$ cat src/rtl/share_state_buffer.sv
// share_state_buffer
//   Collects a 128-bit masked state one word index at a time (all shares
//   of that word per beat), presents it to the round logic, captures the
//   round result and streams it back out one word index per handshake.
//
// Ports
//   clk          single clock, rising edge
//   rst          synchronous active-high reset
//   pdi_data     input word, all shares; share i in [BUSW*i +: BUSW]
//   pdi_valid    pdi_data valid
//   pdi_ready    buffer accepts an input beat (LOAD)
//   statein      assembled word-interleaved state
//   state_valid  statein complete and stable (FULL)
//   tbc_done     one-cycle pulse, nextstate valid
//   nextstate    word-interleaved round result
//   pdo_data     output word, all shares, same packing as pdi_data
//   pdo_valid    pdo_data valid (UNLOAD)
//   pdo_ready    consumer accepts pdo_data
//
// state  | meaning
// LOAD   | accepting input beats into slot cnt
// FULL   | state complete, waiting for tbc_done
// UNLOAD | streaming slot cnt out on each handshake
module share_state_buffer #(
  parameter int BUSW        = 32,
  parameter int STATESHARES = 2
) (
  input  logic                       clk,
  input  logic                       rst,
  input  logic [BUSW*STATESHARES-1:0] pdi_data,
  input  logic                       pdi_valid,
  output logic                       pdi_ready,
  output logic [128*STATESHARES-1:0] statein,
  output logic                       state_valid,
  input  logic                       tbc_done,
  input  logic [128*STATESHARES-1:0] nextstate,
  output logic [BUSW*STATESHARES-1:0] pdo_data,
  output logic                       pdo_valid,
  input  logic                       pdo_ready
);

  localparam int W  = 128 / BUSW;
  localparam int WW = BUSW * STATESHARES;
  localparam int CW = $clog2(W) + 1;
  localparam int IW = $clog2(W);

  typedef enum logic [1:0] {LOAD, FULL, UNLOAD} state_t;

  state_t          state_q, state_d;
  logic [CW-1:0]   cnt_q, cnt_d;
  logic [WW-1:0]   words [W];
  logic            wr_en;
  logic            load_all;
  logic            last;
  logic [IW-1:0]   idx;

  assign idx  = cnt_q[IW-1:0];
  assign last = (cnt_q == CW'(W - 1));

  always_ff @(posedge clk) begin
    if (rst) begin
      state_q <= LOAD;
      cnt_q   <= '0;
    end else begin
      state_q <= state_d;
      cnt_q   <= cnt_d;
    end
  end

  always_comb begin
    state_d     = state_q;
    cnt_d       = cnt_q;
    pdi_ready   = 1'b0;
    state_valid = 1'b0;
    pdo_valid   = 1'b0;
    wr_en       = 1'b0;
    load_all    = 1'b0;
    case (state_q)
      LOAD: begin
        pdi_ready = 1'b1;
        if (pdi_valid) begin
          wr_en = 1'b1;
          if (last) begin
            cnt_d   = '0;
            state_d = FULL;
          end else begin
            cnt_d = cnt_q + CW'(1);
          end
        end
      end
      FULL: begin
        state_valid = 1'b1;
        if (tbc_done) begin
          load_all = 1'b1;
          state_d  = UNLOAD;
        end
      end
      UNLOAD: begin
        pdo_valid = 1'b1;
        if (pdo_ready) begin
          if (last) begin
            cnt_d   = '0;
            state_d = LOAD;
          end else begin
            cnt_d = cnt_q + CW'(1);
          end
        end
      end
      default: begin
        state_d = LOAD;
        cnt_d   = '0;
      end
    endcase
  end

  // wr_en and load_all are decoded from mutually exclusive states.
  always_ff @(posedge clk) begin
    if (rst) begin
      for (int j = 0; j < W; j++) words[j] <= '0;
    end else if (wr_en) begin
      words[idx] <= pdi_data;
    end else if (load_all) begin
      for (int j = 0; j < W; j++) words[j] <= nextstate[j*WW +: WW];
    end
  end

  for (genvar j = 0; j < W; j++) begin : g_flat
    assign statein[j*WW +: WW] = words[j];
  end

  // Mux driven only by registers: no input-to-pdo_data path.
  assign pdo_data = words[idx];

endmodule

$ cat config.mk
export PLATFORM = ihp-sg13g2
export DESIGN_NAME = share_state_buffer
export DESIGN_NICKNAME = d
export VERILOG_FILES = /design/src/rtl/share_state_buffer.sv
export SDC_FILE = /design/constraint.sdc
export NUM_CORES = 1
export LEC_CHECK = 0
export BUFFER_PORTS_ARGS = -buffer_cell sg13g2_buf_2
export CAP_MARGIN = 20
export CORE_MARGIN = 22
export CORE_UTILIZATION = 50
export DETAILED_ROUTE_END_ITERATION = 12
export GPL_TIMING_DRIVEN = 0
export PLACE_DENSITY = 0.83
export SLEW_MARGIN = 20
export SYNTH_ARGS = -nofsm -noshare
export SYNTH_HDL_FRONTEND = slang
export SYNTH_SLANG_ARGS = --single-unit
$ cat constraint.sdc
create_clock -name clk -period 1.2 [get_ports clk]
set_input_delay 0.06 -clock clk [delete_from_list [all_inputs] [get_ports clk]]
set_output_delay 0.06 -clock clk [all_outputs]
set_load 0.005 [all_outputs]
Yosys cells after proc, flatten, opt, wreduce, memory -nomap -nowiden. Memory sizes are Yosys's and may differ from the RTL's. A register that Yosys moved wholly into a read port is not among the register bits. Index checks and enable logic that the tools add are counted.

Add/sub/neg operators: 1. Equal/unequal tests: 8. Muxes and demuxes: 35. Bitwise gates (word level): 5. Reduce and logical (&&, ||, !) cells: 4.

Operators by type and width (number): two-way mux 64 bit (5); OR reduction 64 bit (1); two-way mux 1 bit (17); two-way mux 2 bit (8); != test 2 bit (second input constant) (5); two-way mux 3 bit (3); case mux 3 bit (3 select lines) (1); case mux 2 bit (3 select lines) (1); AND reduction 5 bit (1); OR 1 bit (4); adder 3 x 1 -> 3 bit (second input constant) (1); == test 3 x 2 -> 1 bit (second input constant) (1); AND reduction 3 bit (1); == test 2 x 1 -> 1 bit (second input constant) (1); == test 2 bit (second input constant) (1); logical NOT 2 bit (1); NOT 1 bit (1).

Bits in registers: 5. Memory bits (writable): 256. Input bits: 325. Output and inout bits: 323. Word-level logic and storage cells: 56. Memories: 1.

Memory list: words (depth 4, width 64, read ports 5, clocked after Yosys merged registers in 1, wr ports 4, line 51) `logic [WW-1:0] words [W];`.

Longest topological paths before layout.
Depth in word-level cells: 8. Depth in mapped cells: 8. Mapped depth without buffers: 4.

Worst setup path before layout. No wires, ideal clock.

Kind: register -> register. Start point: reg state_q[0]. End point: mem words[0][0] (netlist bit). Library setup time: 0.117 ns. Arrival: 0.918 ns. Data required time: 1.083 ns. Setup slack: 0.165 ns. Stages on the path, launching flop included: 8. Buffers on the path: 3. Period minus slack after synthesis: 1.035 ns. Cell sequence: dfrbpq_1 > buf_16 > nand2b_2 > nor4_2 > buf_8 > buf_16 > a22oi_1 > nand2_1.

RTL lines: start: declaration (line 49) `state_t state_q, state_d;`; start signal: assignment (line 65) `state_q <= state_d;`; end: declaration (line 51).

==> run metrics <==
die width 269 um; Hold Crit Class input port to register; CP Max Fanout 8; post-detail-place hpwl 81900 um; height of the die 269 um; worst skew pair latency 0.31 ns; die area 72600 um^2; max-fanout violation count 0; Final Hold Slack 0.0328 ns; Max Root-Sink Buffers 3; Core Util, Final 95.2%; CTS Sinks 263; largest family of logic cells by synthesized area simple AND/OR/NAND/NOR gates; CTS tree done; Yosys cell types 25; R2R depth 10; TritonCTS buffer count 42; DR vias/cell 7.91; commonest non-fill, non-tap cell in the layout buf_2; Final nets 3100; Area Growth Syn to Fin 88.0%; gr ovfl total 0; Setup Viol. Count Final 312; Placeable Area 50200 um^2; largest net degree at the start of global routing 9; first-pass GRT wire length 188000 um; wire per inst 56.7 um; row cnt 59; final worst setup slack -0.283 ns; Critical path origin state_q[0]; H-tree depth reported by CTS 3; IO Port Bufs 646; Tcrit/Tclk final 124%; Post-Syn Area 25400 um^2; CP Class register to register; Final Slew Violations 0; fmax 674 MHz; R2R Setup Slk -0.28 ns; DR vias 22000; post-synthesis xor/xnor area fraction 0.0571%; status finished with violations; Mapped Cells 1290; Filler Cell Count 751; sequential area share after synthesis 50.7%; initial core utilization 50.6%; commonest cells after routing, fill and taps aside 668 x buf_2, 320 x dlygate4sd3_1, 269 x nand3_1, 263 x tiehi, 259 x dfrbpq_1; P_leak 917 nW; Tmin final 1.48 ns; vias in the first global route 19400; relative slew slack 89.0%; Detailed Routing Iterations Pass 1 5; Clock Root Buffer buf_8; CP Capture Point words[3][52]; Reg-to-Reg End words[3][52]; Slew @ Worst Pin 0.276 ns; Max Cap Violations 0; post-route ant nets 0; io pins 648; Max Clock Skew 0.00815 ns; DR iter-0 viols 3985; launch point of the worst reg-to-reg path state_q[0]; Power per Cell Area 526 nW/um^2; # Taps 0; top cells by area, synth dfrbpq_1 51%, a22oi_1 11%, nand3_1 9.6%; Hold Vio Cnt, Final 0; Syn Area/Cell 19.7 um^2; worst vdd ir 0.0113 V; share of layout cells above drive strength 1 37.9%; synthesis-stage register bit count 263; Routability Congestion 0.675; clock slew at reported path FFs 0.03 ns; WL final 158000 um; Syn. warnings 1; Compound-Gate Fraction of Synth Area 11.0%; Place WS -0.942 ns; Simple-Gate Fraction of Synth Area 18.4%; failing checks negative setup slack; Overall Global Routing Usage 23.9%; startpoint types register; initial antenna violation count 1; endpoint class of the critical path register; Tot Pwr 25.2 mW; mux cell area share after synthesis 9.60%; CP Data Arrival Time 1.65 ns; Yosys top cell area share 50.7%; post-synth top area cell dfrbpq_1; drc violations 0; RSZ-0062 raised after global routing true; CP required 1.36 ns
## kinds of logic (layout without fill, tap and decap cells)
kind of cell	count (synthesis)	after routing
and+or+nand+nor	564	564
DFF	263	263
AOI/OAI and AO/OA	258	258
buffers and inverters	139	1368
muxes	64	64
other	1	264
xor gates and xnor gates	1	1
## what timing repair did
| action | 4_1_cts | 5_1_grt |
|---|---|---|
| gates resized for setup | 469 | 155 |
| setup buffers | 42 | 51 |
| endpoints found under the setup margin | 317 | 324 |
| hold buffers | 320 | 0 |
| pin swaps | 305 | 175 |
| endpoints found under the hold margin | 258 | 0 |
## routing by layer
metal   part of all wire [%]  GRT usage [%]  wire (um)  up-vias
Metal2                    39           57.3      61400    10500
Metal5                  0.98          0.190       1550        -
Metal4                    22           7.54      34000      256
Metal3                    39           33.8      60800     3458
Metal1                     -              -          -     7828
## layout make-up
type | count | area [um^2] | share of cell area [%]
repair buffers | 1187 | 17000 | 35.7
flip-flops and latches | 263 | 12900 | 27.0
multi-input cells | 887 | 10100 | 21.1
plain buffers | 126 | 3800 | 7.96
clock buffers | 49 | 2030 | 4.24
tie cells | 263 | 1910 | 4.00
inverters | 5 | 27.2 | 0.0570
clock inverters | 1 | 5.44 | 0.0114
diodes | 1 | 5.44 | 0.0114
## synthesized netlist by cell type (all sizes together)
cell,count
dfrbpq,263
a21oi,3
nand2,267
nor4,2
a22oi,253
mux4,64
o21ai,2
buf,134
tiehi,1
nor2,8
xor2,1
nand2b,3
nor2b,5
nand3,269
or2,2
inv,5
nand3b,1
nor3,7
## worst max-delay path: stages, from the launching register on
cell,delay [ns]
dfrbpq_2,0.20
buf_8,0.09
buf_1,0.08
nor2b_2,0.13
nand3_1,0.13
buf_4,0.14
buf_8,0.11
buf_4,0.09
buf_2,0.14
nand3_1,0.09
nand2_1,0.13
## power breakdown
part	switching (mW)	total, mW	internal (mW)
Clock	3.21	8.60	5.39
Sequential	0.266	12.5	12.3
Combinational	1.72	4.02	2.29
## how the worst min path moves through the flow
stage | from | endpoint | depth (start not counted)
2_1_floorplan | pdi_valid | state_q[0] | 2
3_3_place_gp | nextstate[4] | words[0][4] | 3
3_5_place_dp | nextstate[11] | words[0][11] | 3
4_1_cts | pdi_data[63] | words[1][63] | 3
5_1_grt | pdi_data[63] | words[1][63] | 3
6_report | pdi_data[63] | words[1][63] | 3
## registers in the layout, summed over array words and instances, names as in the netlist, named ones only
signal,count
cnt_q,3
state_q,2
words,256
## stage by stage
| step | instance area [um^2] | cells | TNS, ns |
|---|---|---|---|
| 2_1_floorplan | 27300 | 1552 | 0 |
| 3_3_place_gp | 33200 | 2198 | -1.33 |
| 3_5_place_dp | 34100 | 2329 | -223.53 |
| 4_1_cts | 45400 | 2737 | -3.87 |
| 5_1_grt | 47800 | 2782 | -57.80 |
| 6_report | 47800 | 2782 | -44.63 |
No activity file was read; power rests on OpenSTA's default activity.
